Note: the PDK is modified. The flow below ran on IHP SG13G2 with a modified .lib file, in which the cells' delays, pin capacitances and power were randomly rescaled. The results are therefore not those of the original IHP SG13G2. The other PDK files (.lef, .gds, wire RC) are unchanged.

**config.mk**
```make
export PLATFORM = ihp-sg13g2
export DESIGN_NAME = disp_scheduler
export DESIGN_NICKNAME = d
export VERILOG_FILES = /design/src/rtl/disp_scheduler.sv
export SDC_FILE = /design/constraint.sdc
export NUM_CORES = 1
export LEC_CHECK = 0
export BUFFER_PORTS_ARGS = -buffer_cell sg13g2_buf_2
export CAP_MARGIN = 20
export CORE_MARGIN = 22
export CORE_UTILIZATION = 43
export DETAILED_ROUTE_END_ITERATION = 16
export LIB_FILES = /design/modified/sg13g2_stdcell_typ_1p20V_25C.lib
export PLACE_DENSITY_LB_ADDON = 0.2
export SLEW_MARGIN = 0
export SYNTH_ARGS = -nofsm -noshare
export SYNTH_HDL_FRONTEND = slang
export SYNTH_SLANG_ARGS = --single-unit
export TNS_END_PERCENT = 50
```
**constraint.sdc**
```tcl
create_clock -name clk -period 1.9 [get_ports clk]
set_input_delay 0.095 -clock clk [delete_from_list [all_inputs] [get_ports clk]]
set_output_delay 0.095 -clock clk [all_outputs]
set_load 0.02 [all_outputs]
```
**src/rtl/disp_scheduler.sv**
```systemverilog
// disp_scheduler: time-shares the 7-seg display among N_SRC byte sources (auto dwell, manual step, update pre-empt).
// Outputs registered one cycle after sel/data change; no backpressure. DISP_FLASH_EN adds a blink while pre-empted.
module disp_scheduler #(
    parameter  int N_SRC        = 4,
    parameter  int DWELL        = 50000000,
    parameter  int FLASH_PERIOD = 6250000,
    localparam int IDXW         = $clog2(N_SRC)
) (
    input  logic               clk,
    input  logic               reset,
    input  logic [8*N_SRC-1:0] src_data,
    input  logic [N_SRC-1:0]   src_hex,
    input  logic [N_SRC-1:0]   src_upd,
    input  logic               next_btn,
    input  logic               mode_btn,
    output logic [7:0]         disp_value,
    output logic               disp_hex,
    output logic               disp_enable,
    output logic [IDXW-1:0]    sel,
    output logic               auto_mode
);
    localparam int            CW       = $clog2(DWELL);
    localparam logic [CW-1:0] CNT_LAST = CW'(DWELL - 1);

    typedef enum logic [1:0] {ST_AUTO, ST_MANUAL, ST_PREEMPT} state_t;

    state_t          state_q;
    logic [IDXW-1:0] sel_q;
    logic [IDXW-1:0] saved_sel_q;
    logic            ret_auto_q;
    logic [CW-1:0]   cnt_q;
    logic [7:0]      disp_value_q;
    logic            disp_hex_q;
    logic            disp_en_q;
    logic            auto_mode_q;

    logic            pre_hit;
    logic [IDXW-1:0] pre_idx;
    logic [IDXW-1:0] sel_inc;
    logic            dwell_done;
    logic            pre_exit;

    // Descending scan so the lowest non-displayed updating index ends up winning.
    always_comb begin
        pre_hit = 1'b0;
        pre_idx = '0;
        for (int i = N_SRC - 1; i >= 0; i--) begin
            if (src_upd[i] && (IDXW'(i) != sel_q)) begin
                pre_hit = 1'b1;
                pre_idx = IDXW'(i);
            end
        end
    end

    assign sel_inc    = (sel_q == IDXW'(N_SRC - 1)) ? '0 : sel_q + IDXW'(1);
    assign dwell_done = (cnt_q == CNT_LAST);
    assign pre_exit   = (state_q == ST_PREEMPT) && (next_btn || dwell_done);

    always_ff @(posedge clk) begin
        if (reset) begin
            state_q      <= ST_AUTO;
            sel_q        <= '0;
            saved_sel_q  <= '0;
            ret_auto_q   <= 1'b1;
            cnt_q        <= '0;
            disp_value_q <= '0;
            disp_hex_q   <= 1'b0;
            auto_mode_q  <= 1'b1;
        end else begin
            disp_value_q <= src_data[{sel_q, 3'b000} +: 8];
            disp_hex_q   <= src_hex[sel_q];
            case (state_q)
                ST_AUTO, ST_MANUAL: begin
                    if (pre_hit) begin
                        saved_sel_q <= sel_q;
                        ret_auto_q  <= (state_q == ST_AUTO);
                        sel_q       <= pre_idx;
                        cnt_q       <= '0;
                        state_q     <= ST_PREEMPT;
                    end else begin
                        if (next_btn || (state_q == ST_AUTO && dwell_done))
                            sel_q <= sel_inc;
                        if (state_q == ST_AUTO && !mode_btn && !next_btn && !dwell_done)
                            cnt_q <= cnt_q + CW'(1);
                        else
                            cnt_q <= '0;
                        if (mode_btn) begin
                            state_q     <= (state_q == ST_AUTO) ? ST_MANUAL : ST_AUTO;
                            auto_mode_q <= (state_q != ST_AUTO);
                        end
                    end
                end
                ST_PREEMPT: begin
                    // A mode press on the exit edge still decides where we return to.
                    if (mode_btn)
                        ret_auto_q <= ~ret_auto_q;
                    auto_mode_q <= ret_auto_q ^ mode_btn;
                    if (pre_exit) begin
                        sel_q   <= saved_sel_q;
                        cnt_q   <= '0;
                        state_q <= (ret_auto_q ^ mode_btn) ? ST_AUTO : ST_MANUAL;
                    end else begin
                        cnt_q <= cnt_q + CW'(1);
                    end
                end
                default: state_q <= ST_AUTO;
            endcase
        end
    end

`ifdef DISP_FLASH_EN
    localparam int            FW         = (FLASH_PERIOD > 1) ? $clog2(FLASH_PERIOD) : 1;
    localparam logic [FW-1:0] FLASH_LAST = FW'(FLASH_PERIOD - 1);

    logic [FW-1:0] flash_cnt_q;

    // Held at 0/on outside PREEMPT, so entry starts lit with a fresh phase and exit forces on.
    always_ff @(posedge clk) begin
        if (reset) begin
            flash_cnt_q <= '0;
            disp_en_q   <= 1'b0;
        end else if (state_q != ST_PREEMPT || pre_exit) begin
            flash_cnt_q <= '0;
            disp_en_q   <= 1'b1;
        end else if (flash_cnt_q == FLASH_LAST) begin
            flash_cnt_q <= '0;
            disp_en_q   <= ~disp_en_q;
        end else begin
            flash_cnt_q <= flash_cnt_q + FW'(1);
        end
    end
`else
    always_ff @(posedge clk) begin
        if (reset)
            disp_en_q <= 1'b0;
        else
            disp_en_q <= 1'b1;
    end

    if (FLASH_PERIOD < 1) begin : g_flash_period_unused
    end
`endif

    assign disp_value  = disp_value_q;
    assign disp_hex    = disp_hex_q;
    assign disp_enable = disp_en_q;
    assign sel         = sel_q;
    assign auto_mode   = auto_mode_q;
endmodule
```
**ihp-sg13g2_excerpts/config.mk**
```make
# From ihp-sg13g2/config.mk (excerpt)
# A value set with ?= is a default, which the design's own settings replace.
export DONT_USE_CELLS += \
sg13g2_lgcp_1 \
sg13g2_sighold \
sg13g2_slgcp_1 \
sg13g2_dfrbp_2
export CORE_MARGIN ?= 17.5
export PLACE_DENSITY ?= 0.65
export MIN_ROUTING_LAYER    ?= Metal2
export MAX_ROUTING_LAYER    ?= Metal5
```
**ihp-sg13g2_excerpts/tech.lef**
```lef
# From ihp-sg13g2/lef/sg13g2_tech.lef (excerpt)
LAYER Metal1
  TYPE ROUTING ;
  DIRECTION HORIZONTAL ;
  PITCH 0.42 ;
  WIDTH 0.16 ;
END Metal1
LAYER Metal2
  TYPE ROUTING ;
  DIRECTION VERTICAL ;
  PITCH 0.48 ;
  WIDTH 0.20 ;
END Metal2
LAYER Metal3
  TYPE ROUTING ;
  DIRECTION HORIZONTAL ;
  PITCH 0.42 ;
  WIDTH 0.20 ;
END Metal3
LAYER Metal4
  TYPE ROUTING ;
  DIRECTION VERTICAL ;
  PITCH 0.48 ;
  WIDTH 0.20 ;
END Metal4
LAYER Metal5
  TYPE ROUTING ;
  DIRECTION HORIZONTAL ;
  PITCH 0.42 ;
  WIDTH 0.20 ;
END Metal5
# From ihp-sg13g2/lef/sg13g2_stdcell.lef (excerpt)
SITE CoreSite
  CLASS CORE ;
  SIZE 0.48 BY 3.78 ;
END CoreSite
```
**ihp-sg13g2_excerpts/setRC.tcl**
```tcl
# From ihp-sg13g2/setRC.tcl (excerpt)
# kohm/um and pF/um, for estimates until the routed wires are extracted.
set_layer_rc -layer Metal2 -resistance 2.53519E-03 -capacitance 1.69121E-04
set_layer_rc -layer Metal3 -resistance 1.54329E-03 -capacitance 1.82832E-04
set_layer_rc -layer Metal4 -resistance 6.31424E-04 -capacitance 1.66454E-04
set_layer_rc -layer Metal5 -resistance 6.84051E-04 -capacitance 8.57431E-05
set_wire_rc -signal -resistance 2.07259E-03 -capacitance 1.73072E-04
set_wire_rc -clock -resistance 2.48603E-03 -capacitance 1.44812E-04
```
**ihp-sg13g2_excerpts/modified/cells.lib**
```liberty
/* Modified .lib (not the original IHP SG13G2 values) */
/* Excerpt of the modified library that the flow read. Cells: for some kinds of gate, the type with
   the most instances after synthesis. Some cells of the worst setup path after layout are included.
   Some of that path's arcs have their delay table, with only the index points near the path's slews
   and loads. Further tables are examples, with their first few index points only. Everything else
   is left out. */
/* /design/modified/sg13g2_stdcell_typ_1p20V_25C.lib (modified) */
library (sg13g2_stdcell_typ_1p20V_25C) {
  delay_model : table_lookup;
  capacitive_load_unit (1,pf);
  leakage_power_unit : "1pW";
  time_unit : "1ns";
  voltage_unit : "1V";
  input_threshold_pct_fall : 50;
  input_threshold_pct_rise : 50;
  nom_voltage : 1.2;
  output_threshold_pct_fall : 50;
  output_threshold_pct_rise : 50;
  slew_lower_threshold_pct_fall : 20;
  slew_lower_threshold_pct_rise : 20;
  slew_upper_threshold_pct_fall : 80;
  slew_upper_threshold_pct_rise : 80;
  power_lut_template (POWER_7x7ds1) {
    variable_1 : input_transition_time;
    variable_2 : total_output_net_capacitance;
  }
  lu_table_template (TIMING_DELAY_7x7ds1) {
    variable_1 : input_net_transition;
    variable_2 : total_output_net_capacitance;
  }
  power_lut_template (passive_POWER_7x1ds1) {
    variable_1 : input_transition_time;
  }
  cell (sg13g2_a21oi_1) {
    area : 9.072;
    cell_leakage_power : 66.3967;
    pin (Y) {
      direction : "output";
      function : "!((A1*A2)+B1)";
      timing () {
        related_pin : "A1";
        timing_sense : negative_unate;
        timing_type : combinational;
        cell_rise (TIMING_DELAY_7x7ds1) {
          index_1 ("0.0186, 0.0966");
          index_2 ("0.001, 0.0234");
          values ( \
            "0.0295534, 0.112583", \
            "0.0457681, 0.133032" \
          );
        }
      }
    }
    pin (A1) {
      direction : "input";
      capacitance : 0.00370712;
    }
    pin (A2) {
      direction : "input";
      capacitance : 0.00375087;
    }
    pin (B1) {
      direction : "input";
      capacitance : 0.0035403;
    }
  }
  cell (sg13g2_and2_1) {
    area : 9.072;
    cell_leakage_power : 141.738;
    pin (X) {
      direction : "output";
      function : "(A*B)";
      timing () {
        related_pin : "A";
        timing_sense : positive_unate;
        timing_type : combinational;
        cell_rise (TIMING_DELAY_7x7ds1) {
          index_1 ("0.0186, 0.0966, 0.174");
          index_2 ("0.001, 0.0234, 0.039");
          values ( \
            "0.0430934, 0.0878033, 0.11621", \
            "0.0640167, 0.109359, 0.137717", \
            "0.0777472, 0.123627, 0.152131" \
          );
        }
      }
    }
    pin (A) {
      direction : "input";
      capacitance : 0.00330533;
    }
    pin (B) {
      direction : "input";
      capacitance : 0.00329696;
    }
  }
  cell (sg13g2_buf_1) {
    area : 7.2576;
    cell_leakage_power : 54.0553;
    pin (X) {
      direction : "output";
      function : "A";
      timing () {
        related_pin : "A";
        timing_sense : positive_unate;
        timing_type : combinational;
        cell_rise (TIMING_DELAY_7x7ds1) {
          index_1 ("0.0186, 0.0966");
          index_2 ("0.001, 0.0234, 0.039");
          values ( \
            "0.05318, 0.123387, 0.170013", \
            "0.0887825, 0.159674, 0.206376" \
          );
        }
      }
    }
    pin (A) {
      direction : "input";
      capacitance : 0.00239919;
    }
  }
  cell (sg13g2_dfrbpq_1) {
    area : 48.9888;
    cell_leakage_power : 280.784;
    pin (Q) {
      direction : "output";
      function : "IQ";
      timing () {
        related_pin : "CLK";
        timing_sense : non_unate;
        timing_type : rising_edge;
        cell_fall (TIMING_DELAY_7x7ds1) {
          index_1 ("0.0186, 0.0966, 0.174");
          index_2 ("0.0234, 0.039");
          values ( \
            "0.148474, 0.173049", \
            "0.175266, 0.199938", \
            "0.193196, 0.217841" \
          );
        }
      }
    }
    pin (CLK) {
      direction : "input";
      capacitance : 0.00274198;
      internal_power () {
        rise_power (passive_POWER_7x1ds1) {
          index_1 ("0.0186, 0.0966");
          values ( \
            "0.00839557, 0.00810198" \
          );
        }
      }
    }
    pin (D) {
      direction : "input";
      capacitance : 0.00140542;
    }
    pin (RESET_B) {
      direction : "input";
      capacitance : 0.00503579;
    }
    ff (IQ,IQN) {
      clear : "RESET_B'";
      clocked_on : "CLK";
      next_state : "D";
    }
  }
  cell (sg13g2_inv_1) {
    area : 5.4432;
    cell_leakage_power : 36.5419;
    pin (Y) {
      direction : "output";
      function : "!(A)";
      timing () {
        related_pin : "A";
        timing_sense : negative_unate;
        timing_type : combinational;
        cell_rise (TIMING_DELAY_7x7ds1) {
          index_1 ("0.0186, 0.0966, 0.174");
          index_2 ("0.001, 0.0234, 0.039");
          values ( \
            "0.0234438, 0.0967825, 0.146076", \
            "0.0454101, 0.145212, 0.19647", \
            "0.0563836, 0.183574, 0.24081" \
          );
        }
      }
    }
    pin (A) {
      direction : "input";
      capacitance : 0.00286745;
    }
  }
  cell (sg13g2_mux4_1) {
    area : 38.1024;
    cell_leakage_power : 464.975;
    pin (X) {
      direction : "output";
      function : "(A0*(!S0*!S1))+(A1*(S0*!S1))+(A2*(!S0*S1))+(A3*(S0*S1))";
      timing () {
        related_pin : "A0";
        timing_sense : positive_unate;
        timing_type : combinational;
        cell_rise (TIMING_DELAY_7x7ds1) {
          index_1 ("0.0186, 0.0966, 0.174");
          index_2 ("0.001, 0.0234");
          values ( \
            "0.164992, 0.26061", \
            "0.204535, 0.300316", \
            "0.237604, 0.334522" \
          );
        }
      }
      internal_power () {
        related_pin : "S1";
        rise_power (POWER_7x7ds1) {
          index_1 ("0.0186, 0.0966");
          index_2 ("0.001, 0.0234");
          values ( \
            "0.00594918, 0.00618854", \
            "0.0061839, 0.00647382" \
          );
        }
      }
    }
    pin (A0) {
      direction : "input";
      capacitance : 0.00239286;
    }
    pin (A1) {
      direction : "input";
      capacitance : 0.00237338;
    }
    pin (A2) {
      direction : "input";
      capacitance : 0.0023917;
    }
    pin (A3) {
      direction : "input";
      capacitance : 0.00244482;
    }
    pin (S0) {
      direction : "input";
      capacitance : 0.00709395;
    }
    pin (S1) {
      direction : "input";
      capacitance : 0.00431552;
    }
  }
  cell (sg13g2_nand2_1) {
    area : 7.2576;
    cell_leakage_power : 88.5577;
    pin (Y) {
      direction : "output";
      function : "!(A*B)";
    }
    pin (A) {
      direction : "input";
      capacitance : 0.00297251;
    }
    pin (B) {
      direction : "input";
      capacitance : 0.00306746;
    }
  }
  cell (sg13g2_nand4_1) {
    area : 10.8864;
    pin (Y) {
      direction : "output";
      function : "!(A*B*C*D)";
      timing () {
        related_pin : "C";
        timing_sense : negative_unate;
        timing_type : combinational;
        cell_fall (TIMING_DELAY_7x7ds1) {
          index_1 ("0.0966, 0.174, 0.3294");
          index_2 ("0.001, 0.0234, 0.039");
          values ( \
            "0.0765332, 0.209584, 0.299319", \
            "0.089617, 0.228614, 0.318855", \
            "0.108943, 0.262793, 0.355916" \
          );
        }
      }
    }
    pin (A) {
      direction : "input";
      capacitance : 0.00295716;
    }
    pin (B) {
      direction : "input";
      capacitance : 0.00310065;
    }
    pin (C) {
      direction : "input";
      capacitance : 0.00311994;
    }
    pin (D) {
      direction : "input";
      capacitance : 0.00308932;
    }
  }
  cell (sg13g2_nor2_1) {
    area : 7.2576;
    cell_leakage_power : 43.1202;
    pin (Y) {
      direction : "output";
      function : "!(A+B)";
      timing () {
        related_pin : "A";
        timing_sense : negative_unate;
        timing_type : combinational;
        cell_fall (TIMING_DELAY_7x7ds1) {
          index_1 ("0.0966, 0.174, 0.3294");
          index_2 ("0.001, 0.0234");
          values ( \
            "0.0612097, 0.146664", \
            "0.0791504, 0.188788", \
            "0.103162, 0.252339" \
          );
        }
      }
      internal_power () {
        related_pin : "B";
        rise_power (POWER_7x7ds1) {
          index_1 ("0.0186, 0.0966, 0.174");
          index_2 ("0.001, 0.0234, 0.039");
          values ( \
            "0.00234026, 0.00277798, 0.00278061", \
            "0.00225287, 0.00251261, 0.00254983", \
            "0.00241431, 0.00248944, 0.00250939" \
          );
        }
      }
    }
    pin (A) {
      direction : "input";
      capacitance : 0.00291905;
    }
    pin (B) {
      direction : "input";
      capacitance : 0.0028023;
    }
  }
  cell (sg13g2_nor3_2) {
    area : 16.3296;
    pin (Y) {
      direction : "output";
      function : "!(A+B+C)";
      timing () {
        related_pin : "A";
        timing_sense : negative_unate;
        timing_type : combinational;
        cell_rise (TIMING_DELAY_7x7ds1) {
          index_1 ("0.0186, 0.0966");
          index_2 ("0.001, 0.0468");
          values ( \
            "0.0830863, 0.32667", \
            "0.11292, 0.359226" \
          );
        }
      }
    }
    pin (A) {
      direction : "input";
      capacitance : 0.0055293;
    }
    pin (B) {
      direction : "input";
      capacitance : 0.00552173;
    }
    pin (C) {
      direction : "input";
      capacitance : 0.00534898;
    }
  }
  cell (sg13g2_o21ai_1) {
    area : 9.072;
    cell_leakage_power : 68.3856;
    pin (Y) {
      direction : "output";
      function : "!((A1+A2)*B1)";
      timing () {
        related_pin : "A2";
        timing_sense : negative_unate;
        timing_type : combinational;
        cell_fall (TIMING_DELAY_7x7ds1) {
          index_1 ("0.174, 0.3294");
          index_2 ("0.001, 0.0234");
          values ( \
            "0.0873147, 0.229276", \
            "0.10475, 0.283282" \
          );
        }
      }
    }
    pin (A1) {
      direction : "input";
      capacitance : 0.00364127;
    }
    pin (A2) {
      direction : "input";
      capacitance : 0.00360785;
    }
    pin (B1) {
      direction : "input";
      capacitance : 0.0034664;
    }
  }
  cell (sg13g2_or3_1) {
    area : 12.7008;
    cell_leakage_power : 60.9615;
    pin (X) {
      direction : "output";
      function : "(A+B+C)";
      timing () {
        related_pin : "A";
        timing_sense : positive_unate;
        timing_type : combinational;
        cell_rise (TIMING_DELAY_7x7ds1) {
          index_1 ("0.0186, 0.0966");
          index_2 ("0.001, 0.0234");
          values ( \
            "0.0529362, 0.108402", \
            "0.0864624, 0.142251" \
          );
        }
      }
    }
    pin (A) {
      direction : "input";
      capacitance : 0.00303525;
    }
    pin (B) {
      direction : "input";
      capacitance : 0.00295733;
    }
    pin (C) {
      direction : "input";
      capacitance : 0.0028116;
    }
  }
  cell (sg13g2_tiehi) {
    area : 7.2576;
    cell_leakage_power : 29.6137;
    pin (L_HI) {
      direction : "output";
      function : "1";
    }
  }
  cell (sg13g2_xor2_1) {
    area : 14.5152;
    cell_leakage_power : 120.131;
    pin (X) {
      direction : "output";
      function : "(A^B)";
      timing () {
        related_pin : "A";
        timing_sense : non_unate;
        timing_type : combinational;
        cell_rise (TIMING_DELAY_7x7ds1) {
          index_1 ("0.0186, 0.0966, 0.174");
          index_2 ("0.001, 0.0234, 0.039");
          values ( \
            "0.0552026, 0.179227, 0.264171", \
            "0.0820992, 0.210341, 0.295561", \
            "0.098559, 0.236532, 0.322466" \
          );
        }
      }
    }
    pin (A) {
      direction : "input";
      capacitance : 0.00706668;
    }
    pin (B) {
      direction : "input";
      capacitance : 0.0063168;
    }
  }
}
```
Results with the modified .lib:
# Cells and area after synthesis, for the excerpt's cell types
[synth_cell_usage]
columns = ["lib_cell", "n", "area_um2"]
rows = [
  ["dfrbpq_1", 44, 2155.5],
  ["nor2_1", 30, 217.7],
  ["nand2_1", 23, 166.9],
  ["inv_1", 16, 87.1],
  ["xor2_1", 15, 217.7],
  ["nand4_1", 13, 141.5],
  ["a21oi_1", 13, 117.9],
  ["and2_1", 13, 117.9],
  ["o21ai_1", 13, 117.9],
  ["mux4_1", 9, 342.9],
  ["buf_1", 7, 50.8],
  ["or3_1", 3, 38.1],
  ["nor3_2", 1, 16.3],
  ["tiehi", 1, 7.3],
  ["types not in the excerpt (19)", 81, 956.0],
  ["all cells", 282, 4751.7],
]

# Cell delays on the worst setup path of the routed design
# With extracted wires. A load is pins plus wire; the timer also models wire resistance, so a delay can differ from the table's value at that load.
[layout_path_start]
path_type = "register to register"
launch_clk_at_ns = 0.2518
[layout_path_arcs]
columns = ["lib_cell", "pins", "edge_in_out", "input_wire_delay_ns", "input_transition_ns", "output_load_pF", "cell_delay_ns"]
rows = [
  ["dfrbpq_1", "CLK -> Q", "rise -> fall", 0.0000, 0.0460, 0.0254, 0.1609],
  ["nor4_1", "B -> Y", "fall -> rise", 0.0002, 0.0594, 0.0042, 0.1926],
  ["nand4_1", "C -> Y", "rise -> fall", 0.0000, 0.1571, 0.0075, 0.1269],
  ["nor3_2", "A -> Y", "fall -> rise", 0.0001, 0.0902, 0.0166, 0.1941],
  ["o21ai_1", "A2 -> Y", "rise -> fall", 0.0003, 0.1751, 0.0224, 0.2232],
  ["nand3_1", "C -> Y", "fall -> rise", 0.0001, 0.1820, 0.0193, 0.1170],
  ["buf_1", "A -> X", "rise -> rise", 0.0002, 0.0905, 0.0357, 0.1933],
  ["nor2_1", "A -> Y", "rise -> fall", 0.0005, 0.1617, 0.0027, 0.0843],
]
[layout_path_end]
arrival_ns = 1.5454
required_time_ns = 2.0674
path_slack_ns = 0.5220

Results with the modified .lib:
==> impl_results.md <==
- Vias per inst: 5.509
- Layout Nets: 439
- H-tree levels: 3
- Cell variety after synth: 33
- Final Max Tran Viols: 0
- Pwr per Cell Area: 292.1 nW/um^2
- HP Class: input pin to flop
- Crit end category: flop
- Total setup buffers inserted after CTS: 0
- Critical Path RT: 2.07 ns
- Arr. time, crit path: 1.55 ns
- Mux share of post-synthesis cell area: 7.599%
- Top Family by Delay on Critical Path: simple AND/OR/NAND/NOR gates
- Highest Clock Rate: 0.7257 GHz
- Lkg Pwr: 177.6 nW
- Endpoints failing hold: 0
- Row Count: 27
- Peak VDD IR: 2584 uV
- Startpoint Class: flop
- Num Clock Sinks: 44
- Worst-path fanout max: 8
- Largest net degree at the start of global routing: 9
- CP peak stage delay: 0.22 ns
- Sequential share of the synthesized area: 45.36%
- Worst-path cell chain: nor4_1, nand4_1, nor3_2, o21ai_1, nand3_1, buf_1, nor2_1
- CORE AREA: 10680 um^2
- Period Utilization, post-route: 72.52%
- Tapcells: 0
- GRT Residual Overflow: 0
- CP Launch Point: cnt_q[9]
- TNS Setup: 0 ns
- GPL Wtd Cong: 0.5177
- Cts bufs inserted: 9
- Number of buffer and inverter stages on the critical path: 1
- Worst Clk Skew: 0.007516 ns
- Initial DRC count: 136
- Max-fanout violation count: 0
- CTS max path bufs: 2
- Synth top area cells: dfrbpq_1, mux4_1, nor2_1
- First-pass GRT wire length: 13.78 mm
- CTS-repair resized insts: 0
- Slew HR: 80.66%
- Synthesized area: 4752 um^2
- Syn Inst Count: 282
- Flops & latches, synth: 44
- IO Port Bufs: 56
- Fraction of layout cells with a size suffix above 1: 16.88%
- Yosys warnings: 1
- Crit-path slowest cell: o21ai_1
- Die area: 22240 um^2
- CTS clk-pin slew, worst paths: 0.05 ns
- Worst R2R Start: cnt_q[9]
- Xor and xnor area share after synthesis: 6.109%
- Number of global-route vias before repair: 2159
- Via count: 2187
- Worst-margin pin slew: 0.4848 ns
- Area of the multi-input gates: 2333 um^2
- Worst skew pair latency: 0.26 ns
- # setup viols final: 0
- Ports: 57
- Post-synthesis simple-gate area fraction: 26.50%
- Largest family of logic cells by synthesized area: simple AND/OR/NAND/NOR gates
- Max-cap violations: 0
- Critical path type: flop to flop
- CTS tree: built
- Initial Util: 44.50%
- Hold Buf Count CTS: 0
- Min Hold Slack: 0.1098 ns
- Leading area contributor after synthesis: dfrbpq_1
- DP Wirelength: 7.067 mm
- DIE WIDTH: 149.1 um
- Initial antenna violation count: 0
- Final Critical Period: 1.378 ns
- Routed WL: 8.949 mm
- DRT Pass-1 Iters: 4
- Remaining DRCs: 0
- Hold Path Origin: reset
- Fillers: 630
- Die height: 149.1 um
- Gr usage total: 5.670%
- Synth top area share: 45.36%
- Post-route ant nets: 0
- Mean area per synthesized cell: 16.85 um^2
- Seq. cell area: 2156 um^2
- Area growth, synth to finish: 19.36%
- DR WL/cell: 22.54 um
- Status: finished, final reports clean
- Root Buffer: buf_4
- Complex-gate fraction of the synthesized area: 8.893%
- RSZ-0062 raised after global routing: false
- Antenna cells: 0
-- power breakdown --
| group | total (mW) | internal (mW) | switching [mW] |
|---|---|---|---|
| logic | 0.289 | 0.132 | 0.157 |
| clock network | 0.358 | 0.149 | 0.209 |
| registers | 1.01 | 0.990 | 0.0190 |
| total | 1.66 | 1.27 | 0.385 |
-- layout make-up --
| class | count | area share [%] |
|---|---|---|
| tie cells | 44 | 5.630 |
| flip-flops and latches | 44 | 38.00 |
| repair buffers | 72 | 11.00 |
| inverters | 16 | 1.536 |
| clock inverters | 4 | 0.3839 |
| multi-input cells | 208 | 41.14 |
| clock buffers | 9 | 2.303 |
-- final timing paths --
path,endpoint,slack [ns],cells past startpoint
max,cnt_q[12],0.52,7
max reg2reg,cnt_q[12],0.52,7
min,cnt_q[22],0.11,4
min reg2reg,cnt_q[24],0.22,2
-- synth_stat cells, drive strengths merged --
library cell / n
nand4: 13
nor4: 4
a22oi: 5
a21oi: 13
mux2: 1
buf: 13
nand3: 18
or3: 3
nor3: 7
tiehi: 1
nor2: 30
inv: 16
nand2b: 7
or2: 3
o21ai: 13
dfrbpq: 44
nor2b: 4
xnor2: 5
mux4: 9
xor2: 15
and3: 5
and4: 3
or4: 2
nand3b: 2
a21o: 7
and2: 13
a221oi: 3
nand2: 23
-- sequential cells by signal, summed over array words and instances, names as in the netlist --
| signal | count |
|---|---|
| state_q | 2 |
| disp_enable | 1 |
| auto_mode | 1 |
| ret_auto_q | 1 |
| disp_value | 8 |
| sel | 2 |
| disp_hex | 1 |
| saved_sel_q | 2 |
| cnt_q | 26 |
-- kinds of logic after synthesis --
family / Yosys count
DFF: 44
buffers and inverters: 29
xor gates and xnor gates: 20
AOI/OAI and AO/OA: 41
muxes: 10
other: 1
and+or+nand+nor: 137
-- cells in the final DEF, fill, tap and decap left out, types with 2 or more instances in the layout --
cell | Yosys | routed
o21ai_1 | 13 | 13
mux4_1 | 9 | 9
nand3b_1 | 2 | 2
a221oi_1 | 3 | 3
or4_1 | 2 | 2
nor4_1 | 3 | 3
a22oi_1 | 5 | 5
xnor2_1 | 5 | 5
and4_1 | 3 | 3
tiehi | 1 | 44
nand3_1 | 18 | 18
a21o_1 | 7 | 7
buf_4 | 1 | 9
nor2b_1 | 4 | 4
nor3_1 | 6 | 6
xor2_1 | 15 | 15
and3_1 | 5 | 5
and2_1 | 13 | 13
or3_1 | 3 | 3
nor2_1 | 30 | 30
nand2_1 | 23 | 23
nand4_1 | 13 | 13
nand2b_1 | 7 | 7
inv_1 | 16 | 20
buf_2 | 1 | 56
dfrbpq_1 | 44 | 44
a21oi_1 | 13 | 13
or2_1 | 3 | 3
buf_1 | 7 | 16
-- tightest hold or removal path, stage by stage --
cell and delay [ns]:
buf_2 0.09, nor4_2 0.09, nand2_1 0.03, nand3_1 0.04
-- per-stage QoR --
stage / utilization [%] / std cells / power, mW / cell area (um^2) / setup slack, ns
after floorplan: - / 325 / 1.232 / 5064 / 0.6421
after global placement: 51.68 / 384 / 1.307 / 5519 / 0.5389
after detailed placement: 51.68 / 384 / 1.311 / 5519 / 0.4972
after CTS: 53.11 / 397 / 1.672 / 5672 / 0.4885
after global routing: 53.11 / 397 / 1.740 / 5672 / 0.3652
final: 53.11 / 397 / 1.657 / 5672 / 0.5221
-- layer usage --
metal | vias up | track usage [%] | share of wire (%) | routed length, um
Metal5 | - | 0 | 0 | 0
Metal4 | 0 | 0.02112 | 1.4 | 123
Metal3 | 29 | 8.025 | 40 | 3616
Metal2 | 942 | 15.59 | 58 | 5210
Metal1 | 1216 | - | - | -
No activity file was read; power rests on OpenSTA's default activity.
